`src/rtl/td4_pkg.sv`:
```
// Shared encodings for the parametrised TD4 core: opcodes, FSM states,
// ALU source selects and the decoded control bundle.
package td4_pkg;

   localparam logic [3:0] OP_ADD_A  = 4'b0000;
   localparam logic [3:0] OP_MOV_AB = 4'b0001;
   localparam logic [3:0] OP_IN_A   = 4'b0010;
   localparam logic [3:0] OP_MOV_A  = 4'b0011;
   localparam logic [3:0] OP_MOV_BA = 4'b0100;
   localparam logic [3:0] OP_ADD_B  = 4'b0101;
   localparam logic [3:0] OP_IN_B   = 4'b0110;
   localparam logic [3:0] OP_MOV_B  = 4'b0111;
   localparam logic [3:0] OP_OUT_B  = 4'b1001;
   localparam logic [3:0] OP_OUT_IM = 4'b1011;
   localparam logic [3:0] OP_HALT   = 4'b1100;
   localparam logic [3:0] OP_JNC    = 4'b1110;
   localparam logic [3:0] OP_JMP    = 4'b1111;

   localparam logic [1:0] ST_FETCH = 2'd0;
   localparam logic [1:0] ST_EXEC  = 2'd1;
   localparam logic [1:0] ST_HALT  = 2'd2;

   localparam logic [1:0] SEL_A    = 2'd0;
   localparam logic [1:0] SEL_B    = 2'd1;
   localparam logic [1:0] SEL_IN   = 2'd2;
   localparam logic [1:0] SEL_ZERO = 2'd3;

   typedef struct packed {
      logic [1:0] sel;
      logic       wr_a;
      logic       wr_b;
      logic       wr_out;
      logic       cf_we;
      logic       jump;
      logic       halt;
   } ctrl_t;

endpackage

```
`src/rtl/td4_alu_param.sv`:
```
// DW-bit adder with carry-out; carry-in is always zero.
module td4_alu_param #(
   parameter int DW = 4
) (
   input  logic [DW-1:0] a,
   input  logic [DW-1:0] b,
   output logic [DW-1:0] sum,
   output logic          carry
);

   assign {carry, sum} = {1'b0, a} + {1'b0, b};

endmodule

```
`src/rtl/td4_core_param.sv`:
```
// Parametrised TD4 core with a req/valid instruction fetch handshake.
// Define TD4_HALT_EN to make opcode 1100 enter an absorbing HALT state.
module td4_core_param
   import td4_pkg::*;
#(
   parameter int            DW     = 4,
   parameter int            AW     = 4,
   parameter logic [AW-1:0] RST_PC = '0
) (
   input  logic          clk,
   input  logic          rst,
   output logic          imem_req,
   output logic [AW-1:0] imem_addr,
   input  logic          imem_valid,
   input  logic [DW+3:0] imem_data,
   input  logic [DW-1:0] in_port,
   output logic [DW-1:0] out_port,
   output logic          cf,
   output logic          halted
);

   logic [1:0]    state;
   logic [AW-1:0] pc;
   logic [DW+3:0] ir;
   logic [DW-1:0] reg_a, reg_b;

   logic [3:0]    opcode;
   logic [DW-1:0] imm;
   ctrl_t         ctrl;
   logic [DW-1:0] src, sum;
   logic          carry;
   logic [AW-1:0] target;

   assign opcode = ir[DW+3:DW];
   assign imm    = ir[DW-1:0];

   // Cases whose cf result must be 0 all add Im to zero, so the carry is 0 there.
   always_comb begin
      // NOTE: every output gets a default first so no path leaves it unassigned (no latch).
      ctrl = '{sel: SEL_ZERO, wr_a: 1'b0, wr_b: 1'b0, wr_out: 1'b0,
               cf_we: 1'b1, jump: 1'b0, halt: 1'b0};
      case (opcode)
         OP_ADD_A:  begin ctrl.sel = SEL_A;  ctrl.wr_a = 1'b1; end
         OP_MOV_AB: begin ctrl.sel = SEL_B;  ctrl.wr_a = 1'b1; end
         OP_IN_A:   begin ctrl.sel = SEL_IN; ctrl.wr_a = 1'b1; end
         OP_MOV_A:  ctrl.wr_a = 1'b1;
         OP_MOV_BA: begin ctrl.sel = SEL_A;  ctrl.wr_b = 1'b1; end
         OP_ADD_B:  begin ctrl.sel = SEL_B;  ctrl.wr_b = 1'b1; end
         OP_IN_B:   begin ctrl.sel = SEL_IN; ctrl.wr_b = 1'b1; end
         OP_MOV_B:  ctrl.wr_b = 1'b1;
         OP_OUT_B:  begin ctrl.sel = SEL_B;  ctrl.wr_out = 1'b1; end
         OP_OUT_IM: ctrl.wr_out = 1'b1;
         OP_JMP:    ctrl.jump = 1'b1;
         OP_JNC:    ctrl.jump = ~cf;
`ifdef TD4_HALT_EN
         OP_HALT:   begin ctrl.halt = 1'b1; ctrl.cf_we = 1'b0; end
`else
         OP_HALT:   ctrl.cf_we = 1'b0;
`endif
         default:   ctrl.cf_we = 1'b0;
      endcase
   end

   always_comb begin
      case (ctrl.sel)
         SEL_A:   src = reg_a;
         SEL_B:   src = reg_b;
         SEL_IN:  src = in_port;
         default: src = '0;
      endcase
   end

   td4_alu_param #(.DW(DW)) u_alu (
      .a     (src),
      .b     (imm),
      .sum   (sum),
      .carry (carry)
   );

   generate
      if (AW > DW) begin : g_tgt_ext
         assign target = {{(AW-DW){1'b0}}, imm};
      end else begin : g_tgt_trunc
         assign target = imm[AW-1:0];
      end
   endgenerate

   always_ff @(posedge clk or posedge rst) begin
      if (rst) begin
         state    <= ST_FETCH;
         pc       <= RST_PC;
         ir       <= '0;
         reg_a    <= '0;
         reg_b    <= '0;
         out_port <= '0;
         cf       <= 1'b0;
      end else begin
         // NOTE: state registers use non-blocking assignments so every update sees pre-edge values.
         case (state)
            ST_FETCH: begin
               if (imem_valid) begin
                  ir    <= imem_data;
                  state <= ST_EXEC;
               end
            end
            ST_EXEC: begin
               if (ctrl.wr_a)   reg_a    <= sum;
               if (ctrl.wr_b)   reg_b    <= sum;
               if (ctrl.wr_out) out_port <= sum;
               if (ctrl.cf_we)  cf       <= carry;
               if (ctrl.halt) begin
                  state <= ST_HALT;
               end else begin
                  pc    <= ctrl.jump ? target : pc + 1'b1;
                  state <= ST_FETCH;
               end
            end
`ifdef TD4_HALT_EN
            ST_HALT: state <= ST_HALT;
`endif
            default: state <= ST_FETCH;
         endcase
      end
   end

   assign imem_req  = (state == ST_FETCH);
   assign imem_addr = pc;

`ifdef TD4_HALT_EN
   assign halted = (state == ST_HALT);
`else
   assign halted = 1'b0;
`endif

endmodule
```
`config.mk`:
```
export PLATFORM = ihp-sg13g2
export DESIGN_NAME = td4_core_param
export DESIGN_NICKNAME = d
export VERILOG_FILES = /design/src/rtl/td4_pkg.sv /design/src/rtl/td4_alu_param.sv /design/src/rtl/td4_core_param.sv
export SDC_FILE = /design/constraint.sdc
export NUM_CORES = 1
export LEC_CHECK = 0
export BUFFER_PORTS_ARGS = -buffer_cell sg13g2_buf_2
export CAP_MARGIN = 20
export CELL_PAD_IN_SITES_DETAIL_PLACEMENT = 0
export CELL_PAD_IN_SITES_GLOBAL_PLACEMENT = 1
export CORE_ASPECT_RATIO = 2
export CORE_MARGIN = 20
export CORE_UTILIZATION = 24
export CTS_CLUSTER_DIAMETER = 100
export DETAILED_ROUTE_END_ITERATION = 16
export GPL_ROUTABILITY_DRIVEN = 0
export PLACE_DENSITY = 0.58
export SYNTH_ARGS = -nofsm -noshare
export SYNTH_HDL_FRONTEND = slang
export SYNTH_SLANG_ARGS = --single-unit
export TNS_END_PERCENT = 10
```
`constraint.sdc`:
```
create_clock -name clk -period 1.9 [get_ports clk]
set_clock_uncertainty 0.05 [all_clocks]
set_input_delay 0.19 -clock clk [delete_from_list [all_inputs] [get_ports clk]]
set_output_delay 0.19 -clock clk [all_outputs]
set_load 0.005 [all_outputs]
```
`ihp-sg13g2_excerpts/config.mk`:
```
# Some lines of ihp-sg13g2/config.mk
# A value set with ?= is a default, which the design's own settings replace.
export DONT_USE_CELLS += \
sg13g2_lgcp_1 \
sg13g2_sighold \
sg13g2_slgcp_1 \
sg13g2_dfrbp_2
export CORE_MARGIN ?= 17.5
export PLACE_DENSITY ?= 0.65
export MIN_ROUTING_LAYER    ?= Metal2
export MAX_ROUTING_LAYER    ?= Metal5
```
`ihp-sg13g2_excerpts/tech.lef`:
```
# Some lines of ihp-sg13g2/lef/sg13g2_tech.lef
LAYER Metal2
  TYPE ROUTING ;
  DIRECTION VERTICAL ;
  PITCH 0.48 ;
  WIDTH 0.20 ;
END Metal2
LAYER Metal3
  TYPE ROUTING ;
  DIRECTION HORIZONTAL ;
  PITCH 0.42 ;
  WIDTH 0.20 ;
END Metal3
LAYER Metal4
  TYPE ROUTING ;
  DIRECTION VERTICAL ;
  PITCH 0.48 ;
  WIDTH 0.20 ;
END Metal4
LAYER Metal5
  TYPE ROUTING ;
  DIRECTION HORIZONTAL ;
  PITCH 0.42 ;
  WIDTH 0.20 ;
END Metal5
# Some lines of ihp-sg13g2/lef/sg13g2_stdcell.lef
SITE CoreSite
  CLASS CORE ;
  SIZE 0.48 BY 3.78 ;
END CoreSite
```
`ihp-sg13g2_excerpts/setRC.tcl`:
```
# Some lines of ihp-sg13g2/setRC.tcl
# kohm/um and pF/um, for estimates until the routed wires are extracted.
set_layer_rc -layer Metal2 -resistance 2.53519E-03 -capacitance 1.69121E-04
set_layer_rc -layer Metal3 -resistance 1.54329E-03 -capacitance 1.82832E-04
set_layer_rc -layer Metal4 -resistance 6.31424E-04 -capacitance 1.66454E-04
set_layer_rc -layer Metal5 -resistance 6.84051E-04 -capacitance 8.57431E-05
set_wire_rc -signal -resistance 2.07259E-03 -capacitance 1.73072E-04
set_wire_rc -clock -resistance 2.48603E-03 -capacitance 1.44812E-04
```
`ihp-sg13g2_excerpts/cells.lib`:
```
/* Parts of the Liberty data used for synthesis and timing (excerpt, values as in the source). It
   holds, for a selection of cell families, the type with the most instances after synthesis of the
   first run. It also covers part of the worst setup path after layout of the first run. Delay
   tables are given for some arcs of that path, cut to the rows and columns near its slews and
   loads. Of an arc's conditions, only those that set its delay on the path are kept. The other
   tables are samples, cut to their first index points. Everything else is left out. */
/* ihp-sg13g2/lib/sg13g2_stdcell_typ_1p20V_25C.lib */
library (sg13g2_stdcell_typ_1p20V_25C) {
  delay_model : table_lookup;
  capacitive_load_unit (1,pf);
  leakage_power_unit : "1pW";
  time_unit : "1ns";
  voltage_unit : "1V";
  nom_temperature : 25;
  nom_voltage : 1.2;
  operating_conditions (sg13g2_stdcell_typ_1p20V_25C) {
    process : 1;
    temperature : 25;
    voltage : 1.2;
  }
  power_lut_template (POWER_7x7ds1) {
    variable_1 : input_transition_time;
    variable_2 : total_output_net_capacitance;
  }
  lu_table_template (TIMING_DELAY_7x7ds1) {
    variable_1 : input_net_transition;
    variable_2 : total_output_net_capacitance;
  }
  power_lut_template (passive_POWER_7x1ds1) {
    variable_1 : input_transition_time;
  }
  cell (sg13g2_a21o_2) {
    area : 14.5152;
    pin (X) {
      direction : "output";
      function : "((A1*A2)+B1)";
      max_capacitance : 0.6;
      timing () {
        related_pin : "A2";
        timing_sense : positive_unate;
        timing_type : combinational;
        when : "!B1";
        cell_fall (TIMING_DELAY_7x7ds1) {
          index_1 ("0.0186, 0.0966");
          index_2 ("0.001, 0.0468");
          values ( \
            "0.125686, 0.20309", \
            "0.157745, 0.235208" \
          );
        }
      }
    }
    pin (A1) {
      direction : "input";
      capacitance : 0.00289873;
    }
    pin (A2) {
      direction : "input";
      capacitance : 0.00289238;
    }
    pin (B1) {
      direction : "input";
      capacitance : 0.00274853;
    }
  }
  cell (sg13g2_buf_1) {
    area : 7.2576;
    pin (X) {
      direction : "output";
      function : "A";
      max_capacitance : 0.3;
      timing () {
        related_pin : "A";
        timing_sense : positive_unate;
        timing_type : combinational;
        cell_fall (TIMING_DELAY_7x7ds1) {
          index_1 ("0.0966, 0.174");
          index_2 ("0.001, 0.0234, 0.039");
          values ( \
            "0.0854813, 0.142136, 0.177085", \
            "0.105421, 0.163464, 0.198522" \
          );
        }
      }
    }
    pin (A) {
      direction : "input";
      capacitance : 0.00226339;
    }
  }
  cell (sg13g2_dfrbpq_1) {
    area : 48.9888;
    cell_leakage_power : 510.516;
    pin (Q) {
      direction : "output";
      function : "IQ";
      max_capacitance : 0.3;
    }
    pin (CLK) {
      direction : "input";
      capacitance : 0.00276968;
      internal_power () {
        rise_power (passive_POWER_7x1ds1) {
          index_1 ("0.0186, 0.0966");
          values ( \
            "0.0110468, 0.0106605" \
          );
        }
      }
    }
    pin (D) {
      direction : "input";
      capacitance : 0.00141962;
    }
    pin (RESET_B) {
      direction : "input";
      capacitance : 0.00508666;
    }
    ff (IQ,IQN) {
      clear : "RESET_B'";
      clocked_on : "CLK";
      next_state : "D";
    }
  }
  cell (sg13g2_mux2_1) {
    area : 18.144;
    cell_leakage_power : 246.339;
    pin (X) {
      direction : "output";
      function : "(!S*A0)+(S*A1)";
      max_capacitance : 0.3;
      internal_power () {
        related_pin : "S";
        rise_power (POWER_7x7ds1) {
          index_1 ("0.0186, 0.0966, 0.174");
          index_2 ("0.001, 0.0234, 0.039");
          values ( \
            "0.00907677, 0.00945737, 0.00948487", \
            "0.00898543, 0.00934673, 0.00940513", \
            "0.00895423, 0.00924473, 0.00930633" \
          );
        }
      }
    }
    pin (A0) {
      direction : "input";
      capacitance : 0.00278055;
    }
    pin (A1) {
      direction : "input";
      capacitance : 0.00288461;
    }
    pin (S) {
      direction : "input";
      capacitance : 0.00505031;
    }
  }
  cell (sg13g2_o21ai_1) {
    area : 9.072;
    cell_leakage_power : 126.64;
    pin (Y) {
      direction : "output";
      function : "!((A1+A2)*B1)";
      max_capacitance : 0.3;
      timing () {
        related_pin : "A1";
        timing_sense : negative_unate;
        timing_type : combinational;
        cell_rise (TIMING_DELAY_7x7ds1) {
          index_1 ("0.0186, 0.0966");
          index_2 ("0.001, 0.0234, 0.039");
          values ( \
            "0.0668415, 0.223627, 0.330984", \
            "0.0953483, 0.256032, 0.363672" \
          );
        }
      }
    }
    pin (A1) {
      direction : "input";
      capacitance : 0.00337155;
    }
    pin (A2) {
      direction : "input";
      capacitance : 0.0033406;
    }
    pin (B1) {
      direction : "input";
      capacitance : 0.00320963;
    }
  }
  cell (sg13g2_xnor2_1) {
    area : 14.5152;
    pin (Y) {
      direction : "output";
      function : "!(A^B)";
      max_capacitance : 0.3;
      timing () {
        related_pin : "A";
        timing_sense : positive_unate;
        timing_type : combinational;
        when : "B";
        cell_fall (TIMING_DELAY_7x7ds1) {
          index_1 ("0.0186, 0.0966");
          index_2 ("0.001, 0.0234");
          values ( \
            "0.071193, 0.16795", \
            "0.106734, 0.203694" \
          );
        }
      }
    }
    pin (A) {
      direction : "input";
      capacitance : 0.00562179;
    }
    pin (B) {
      direction : "input";
      capacitance : 0.00508831;
    }
  }
}
```
; ---- Cells and area after synthesis of the first run, for the excerpt's cell types
[synth_cells_by_type]
columns = cell_type, count, area_um2
row1 = dfrbpq_1, 26, 1273.7
row2 = mux2_1, 18, 326.6
row3 = o21ai_1, 10, 90.7
row4 = xnor2_1, 4, 58.1
row5 = buf_1, 3, 21.8
row6 = a21o_2, 1, 14.5
row7 = types not in the excerpt (21), 72, 689.3
row8 = all cells, 134, 2474.7

; ---- Cell delays on the worst setup path of the routed design of the first run
; Loads are pin plus wire capacitance. Wire resistance can move a delay away from a plain table lookup.
[layout_path_start]
path_type = reg2reg
launch_clock_arrival_ns = 0.1444
[layout_path_arcs]
columns = cell_type, pins, edge_in_out, wire_delay_in_ns, in_slew_ns, output_load_pF, arc_delay_ns, t_out_ns
row1 = dfrbpq_1, CLK to Q, rise to fall, 0.0000, 0.0312, 0.0361, 0.2431, 0.3876
row2 = buf_1, A to X, fall to fall, 0.0002, 0.1158, 0.0194, 0.1370, 0.5248
row3 = nor2_1, B to Y, fall to rise, 0.0002, 0.0694, 0.0106, 0.1104, 0.6354
row4 = a22oi_1, A1 to Y, rise to fall, 0.0002, 0.1088, 0.0100, 0.1227, 0.7582
row5 = a21o_2, A2 to X, fall to fall, 0.0001, 0.0941, 0.0195, 0.1879, 0.9462
row6 = a21oi_2, A2 to Y, fall to rise, 0.0002, 0.0540, 0.0218, 0.1255, 1.0720
row7 = a21oi_2, A1 to Y, rise to fall, 0.0006, 0.1130, 0.0118, 0.0947, 1.1674
row8 = xnor2_1, A to Y, fall to fall, 0.0002, 0.0661, 0.0122, 0.1410, 1.3085
row9 = o21ai_1, A1 to Y, fall to rise, 0.0002, 0.0905, 0.0032, 0.1091, 1.4178
[layout_path_end]
arrival_ns = 1.4178
t_required_ns = 1.8534
setup_slack_ns = 0.4356

==> results.py, run 1 <==
metrics = {
    "global_routing": {
        "grt_util_metal4": 0.003543,
        "track_usage": 0.03683,
        "use_metal2": 0.1039,
        "grtUsagemetal3": 0.04768,
        "grt_pass1_vias": 1107,
        "antenna_found_initial": 0,
        "grt_max_degree": 9,
        "grt.overflow.total": 0,
        "top_usage_layer": "Metal2",
        "grt_pass1_wl_um": 7912,
    },
    "worst_setup_path": {
        "slowest_delay_ns": 0.24,
        "cp_max_fo": 8,
        "slowest_stage": "dfrbpq_1",
        "crit_top_cell": "a21oi_2",
        "crit_path_start_kind": "flop",
        "crit_path_cell_trace": "buf_1, nor2_1, a22oi_1, a21o_2, a21oi_2, a21oi_2, xnor2_1, o21ai_1",
        "criticalPathCategory": "reg -> reg",
        "end_kind": "flop",
        "required_ns": 1.85,
        "critical_path_arrival_ns": 1.42,
    },
    "clock_network": {
        "numCtsBuffers": 5,
        "cts_buffer_depth": 2,
        "cts.sinks": 26,
        "path_clk_slew_ns": 0.03,
        "cts_setup_buffers": 0,
        "clock_latency_ns": 0.14,
        "cts_resized": 0,
        "h-tree-depth": 2,
        "cts-root-buf": "buf_8",
        "hold_buffers": 0,
        "cts_tree": "built",
    },
    "synth": {
        "synth_nets": 149,
        "netlist_area_um2": 2475,
        "yosysWarnings": 1,
        "yosysTopAreaCell": "dfrbpq_1",
        "netlist_instances": 134,
        "postSynthAreaPerCell_um2": 18.47,
        "synth_cell_type_count": 27,
        "synth_area_leaders": "dfrbpq_1 51%, mux2_1 13%, o21ai_1 3.7%, a21oi_1 3.3%, nand2_1 2.6%",
        "synth_top_area_frac": 0.5147,
        "ys_seq_area_frac": 0.5147,
        "ys_seq_elements": 26,
    },
    "route": {
        "routed_via_density": 6.361,
        "firstDrtPassIters": 4,
        "routedWlPerCell_um": 30.78,
        "drt_iter0_drc": 72,
        "drc_errors": 0,
        "wirelength_um": 5110,
        "ant_nets": 0,
        "vias": 1056,
    },
    "timing": {
        "slew_viol_final": 0,
        "hold_viol": 0,
        "fin_ws_ns": 0.4356,
        "max_slew_margin": 0.8219,
        "fmax_ghz": 0.6829,
        "hold_slack_ns": 0.1574,
        "setup_tns_ns": 0,
        "setup_viol": 0,
        "drv_fanout": 0,
        "min_period_over_period": 0.7707,
        "rsz0062_at_grt": "no",
        "tightest_slew_ns": 0.4466,
        "period_needed_ns": 1.464,
    },
    "power": {
        "p_per_area_nw_per_um2": 682.6,
        "total_power_mw": 1.910,
        "p_leak_nw": 462.5,
        "ir_drop_v": 0.004437,
    },
    "die": {
        "io_pins": 26,
        "die_w_um": 111.8,
        "start_util": 0.2474,
        "die_h_um": 183.6,
        "n_tap_cell": 0,
        "fp.coreArea_um2": 10000,
        "row_count": 37,
        "fp.dieArea_um2": 20530,
    },
    "finish": {
        "layout-drive-gt1-share": 0.2108,
        "diodes": 0,
        "final_cells": 166,
        "areaGrowthSynthToFinish_pct": 13.05,
        "fin_nets": 181,
    },
    "placed_design": {
        "dp_hpwl_um": 4123,
        "portBuffers": 24,
        "place_ws_ns": 0.4807,
        "placed_cells": 159,
    },
    "worst_hold_path": {
        "min_path_type": "in -> reg",
    },
    "run": {
        "max_cap_violations": 0,
    },
    "outcome": {
        "status": "complete, no violations",
    },
}
==> synth_stat cells, drive strengths merged <==
master	count
dfrbpq	26
o21ai	10
and2	3
a21oi	11
nand2	9
inv	9
nand3	6
and3	1
a21o	3
nor3	2
nor2b	6
xnor2	4
nor2	4
a221oi	1
xor2	1
mux2	20
buf	6
nand2b	5
a22oi	4
nand4	2
tielo	1
==> state kept, by name, indices dropped and copies added (netlist names) <==
name / flops
reg_a: 4
cf: 1
ir: 8
state: 1
out_port: 4
reg_b: 4
imem_addr: 4
==> through the flow <==
step | utilization | area [µm²]
floorplan | - | 2475
global placement | 0.2668 | 2669
detailed placement | 0.2668 | 2669
CTS | 0.2797 | 2798
global route | 0.2797 | 2798
finish | 0.2797 | 2798
==> area by class of cell <==
| cell class | count | area [µm²] |
|---|---|---|
| Clock buffer | 5 | 117.9 |
| Clock inverter | 2 | 10.89 |
| Fill cell | 688 | 7205 |
| Inverter | 9 | 48.99 |
| Multi-Input combinational cell | 92 | 1070 |
| Sequential cell | 26 | 1274 |
| Tie cell | 1 | 7.258 |
| Timing Repair Buffer | 31 | 268.5 |
==> critical path: cells and delay by family, from the launching register on <==
kind	cells	cell delay (ns)
AOI/OAI and AO/OA	5	0.64
xor gates and xnor gates	1	0.14
buffers and inverters	1	0.14
DFF	1	0.24
and+or+nand+nor	1	0.11
==> final timing paths <==
path,start,end,slack (ns),depth (start not counted)
min in group asynchronous,rst,ir[6]$_DFFE_PP0P_,0.29,2
hold reg to reg,out_port[3]$_DFFE_PP0P_,out_port[3]$_DFFE_PP0P_,0.24,2
setup / recovery,ir[5]$_DFFE_PP0P_,out_port[3]$_DFFE_PP0P_,0.44,8
max in group asynchronous,rst,ir[1]$_DFFE_PP0P_,1.21,3
setup reg to reg,ir[5]$_DFFE_PP0P_,out_port[3]$_DFFE_PP0P_,0.44,8
hold / removal,imem_data[7],ir[7]$_DFFE_PP0P_,0.16,3
==> placed cells by master (no fill, tap or decap) <==
cell       n
a21oi_2    2
o21ai_1   10
mux2_1    18
a22oi_1    4
inv_1     11
buf_8      5
mux2_2     2
dfrbpq_1  26
a221oi_1   1
nand4_1    2
a21o_2     1
nand2b_1   5
buf_2     24
xor2_1     1
xnor2_1    4
nor2_1     4
nor2b_2    1
and3_1     1
nand3_1    6
and2_1     3
a21oi_1    9
nor3_1     2
buf_1      7
nor2b_1    5
a21o_1     2
nand2_1    9
tielo      1
==> logic make-up after synthesis <==
family / after synthesis / synth area share
AOI/OAI and AO/OA: 29 / 0.1209
xor gates and xnor gates: 5 / 0.02933
buffers and inverters: 15 / 0.04986
DFF: 26 / 0.5147
muxes: 20 / 0.1481
other: 1 / 0.002933
and+or+nand+nor: 38 / 0.1342
==> power breakdown <==
group	internal, mW	switching (mW)
Clock	0.198	0.142
Sequential	1.00	0.101
Combinational	0.256	0.210
Total	1.46	0.453
==> layer usage <==
metal	up-vias	wire length, µm
Metal1	547	-
Metal2	482	3119
Metal3	27	1842
Metal4	0	149
Metal5	-	0
No activity file was read; power rests on OpenSTA's default activity.
==> run 2: changes to the inputs <==
--- a/config.mk
+++ b/config.mk
@@ -15,7 +15,7 @@
 export CTS_CLUSTER_DIAMETER = 100
 export DETAILED_ROUTE_END_ITERATION = 16
 export GPL_ROUTABILITY_DRIVEN = 0
-export PLACE_DENSITY = 0.58
+export PLACE_DENSITY = 0.6
 export SYNTH_ARGS = -nofsm -noshare
 export SYNTH_HDL_FRONTEND = slang
 export SYNTH_SLANG_ARGS = --single-unit
==> constraint.sdc (replaced) <==
create_clock -name clk -period 1.3 [get_ports clk]
set_clock_uncertainty 0.05 [all_clocks]
set_input_delay 0.13 -clock clk [delete_from_list [all_inputs] [get_ports clk]]
set_output_delay 0.13 -clock clk [all_outputs]
set_load 0.005 [all_outputs]
==> results.py, run 2 (synthesis results as in run 1) <==
metrics = {
    "clock_network": {
        "cts_tree": "built",
        "hold_buffers": 0,
        "numCtsBuffers": 5,
        "cts-root-buf": "buf_8",
        "path_clk_slew_ns": 0.03,
        "cts.sinks": 26,
        "clock_latency_ns": 0.14,
        "cts_buffer_depth": 2,
        "h-tree-depth": 2,
    },
    "finish": {
        "fin_nets": 203,
        "final_cells": 188,
        "diodes": 0,
        "nFillCells": 699,
        "mostFrequentLayoutCells": "28 x buf_2, 25 x dfrbpq_1, 24 x buf_1",
        "regMostFlops": "ir",
        "final_area_um2": 2981,
        "largest_reg_flops": 8,
        "final_common_cell": "buf_2",
        "layout-drive-gt1-share": 0.2287,
        "areaGrowthSynthToFinish_pct": 20.45,
    },
    "timing": {
        "period_needed_ns": 1.282,
        "hold_slack_ns": 0.09876,
        "drv_fanout": 0,
        "fmax_ghz": 0.7800,
        "slew_viol_final": 0,
        "min_period_over_period": 0.9862,
        "setup_tns_ns": 0,
        "max_slew_margin": 0.9052,
        "setup_viol": 0,
        "tightest_slew_ns": 0.2376,
        "rsz0062_at_grt": "yes",
        "hold_viol": 0,
    },
    "power": {
        "switching_power_uw": 651.0,
        "switching_share": 0.2310,
        "p_leak_nw": 447.8,
        "internal_power_mw": 2.166,
        "p_seq_frac": 0.566,
        "total_power_mw": 2.818,
        "combPwrFrac": 0.262,
        "clockPowerShare": 0.172,
        "ir_drop_v": 0.005300,
        "p_per_area_nw_per_um2": 945.3,
    },
    "global_routing": {
        "grt_pass1_wl_um": 7804,
        "use_metal2": 0.1120,
        "grt_util_metal4": 0,
        "antenna_found_initial": 0,
        "top_usage_layer": "Metal2",
        "track_usage": 0.03719,
        "grt.overflow.total": 0,
        "grt_max_degree": 9,
        "grt_pass1_vias": 1100,
        "grtUsagemetal3": 0.04555,
    },
    "worst_setup_path": {
        "cp_max_fo": 7,
        "crit_path_start_kind": "flop",
        "end_kind": "flop",
        "required_ns": 1.28,
        "critical_path_arrival_ns": 1.26,
        "criticalPathCategory": "reg -> reg",
    },
    "run": {
        "max_cap_violations": 0,
    },
    "route": {
        "ant_nets": 0,
        "routed_via_density": 5.872,
        "firstDrtPassIters": 4,
        "wirelength_um": 5241,
        "drc_errors": 0,
        "route.metal3.wl_um": 1814,
        "vias": 1104,
        "drt_iter0_drc": 72,
        "wl_metal2_um": 3289,
        "metal4_length_um": 118,
        "routedWlPerCell_um": 27.88,
    },
    "placed_design": {
        "dp_hpwl_um": 4212,
        "portBuffers": 24,
        "placed_cells": 179,
        "placed_cell_area_um2": 2829,
    },
    "die": {
        "fp.dieArea_um2": 20530,
        "io_pins": 26,
        "n_tap_cell": 0,
        "start_util": 0.2474,
        "die_h_um": 183.6,
        "row_count": 37,
        "fp.coreArea_um2": 10000,
        "die_w_um": 111.8,
    },
    "outcome": {
        "status": "complete, no violations",
    },
    "worst_hold_path": {
        "min_path_type": "in -> reg",
    },
}
[run 2: worst paths after layout]
kind	from	endpoint	slack (ns)	cells past startpoint
max in group asynchronous	rst	ir[6]$_DFFE_PP0P_	0.62	4
min in group asynchronous	rst	out_port[3]$_DFFE_PP0P_	0.23	2
min reg2reg	reg_b[3]$_DFFE_PP0P_	reg_b[3]$_DFFE_PP0P_	0.24	2
max	ir[4]$_DFFE_PP0P_	reg_b[2]$_DFFE_PP0P_	0.02	7
min	imem_data[7]	ir[7]$_DFFE_PP0P_	0.1	3
max reg2reg	ir[4]$_DFFE_PP0P_	reg_b[2]$_DFFE_PP0P_	0.02	7
[run 2: cell type report]
type | instances | area, µm² | share of cell area
Inverter | 9 | 48.99 | 0.01643
Tie cell | 1 | 7.258 | 0.002435
Clock inverter | 2 | 10.89 | 0.003652
Clock buffer | 5 | 117.9 | 0.03956
Multi-Input combinational cell | 92 | 1078 | 0.3615
Timing Repair Buffer | 53 | 442.7 | 0.1485
Sequential cell | 26 | 1276 | 0.4279
[run 2: worst max-delay path, stage by stage, from the launching register on]
cell	delay, ns
dfrbpq_2	0.23
mux2_1	0.18
a22oi_1	0.11
a21o_1	0.15
a21oi_2	0.08
buf_1	0.09
xnor2_1	0.12
mux2_1	0.14
[run 2: power groups by stage]
stage,sequential [mW],combinational (mW),clock [mW]
2_1_floorplan,1.57,0.491,0
3_3_place_gp,1.61,0.734,0
3_5_place_dp,1.61,0.737,0
4_1_cts,1.60,0.749,0.501
5_1_grt,1.63,0.814,0.529
6_report,1.59,0.738,0.486
[run 2: timing repair]
action	in CTS	in global routing
pin swaps	0	4
setup buffers	2	0
endpoints found under the setup margin	10	10
hold endpoints to repair	0	0
resized for setup	3	0
cloned	0	0
[run 2: through the flow]
step             util  setup WS, ns
2_1_floorplan       -        0.1057
3_3_place_gp   0.2828      -0.09550
3_5_place_dp   0.2828      -0.09103
4_1_cts        0.2980       0.01117
5_1_grt        0.2980      -0.09711
6_report       0.2980       0.01800
[run 2: per-layer routing]
metal / share of wire / up-vias
Metal1: - / 589
Metal2: 0.63 / 488
Metal3: 0.35 / 24
Metal4: 0.023 / 3
Metal5: 0.0034 / -
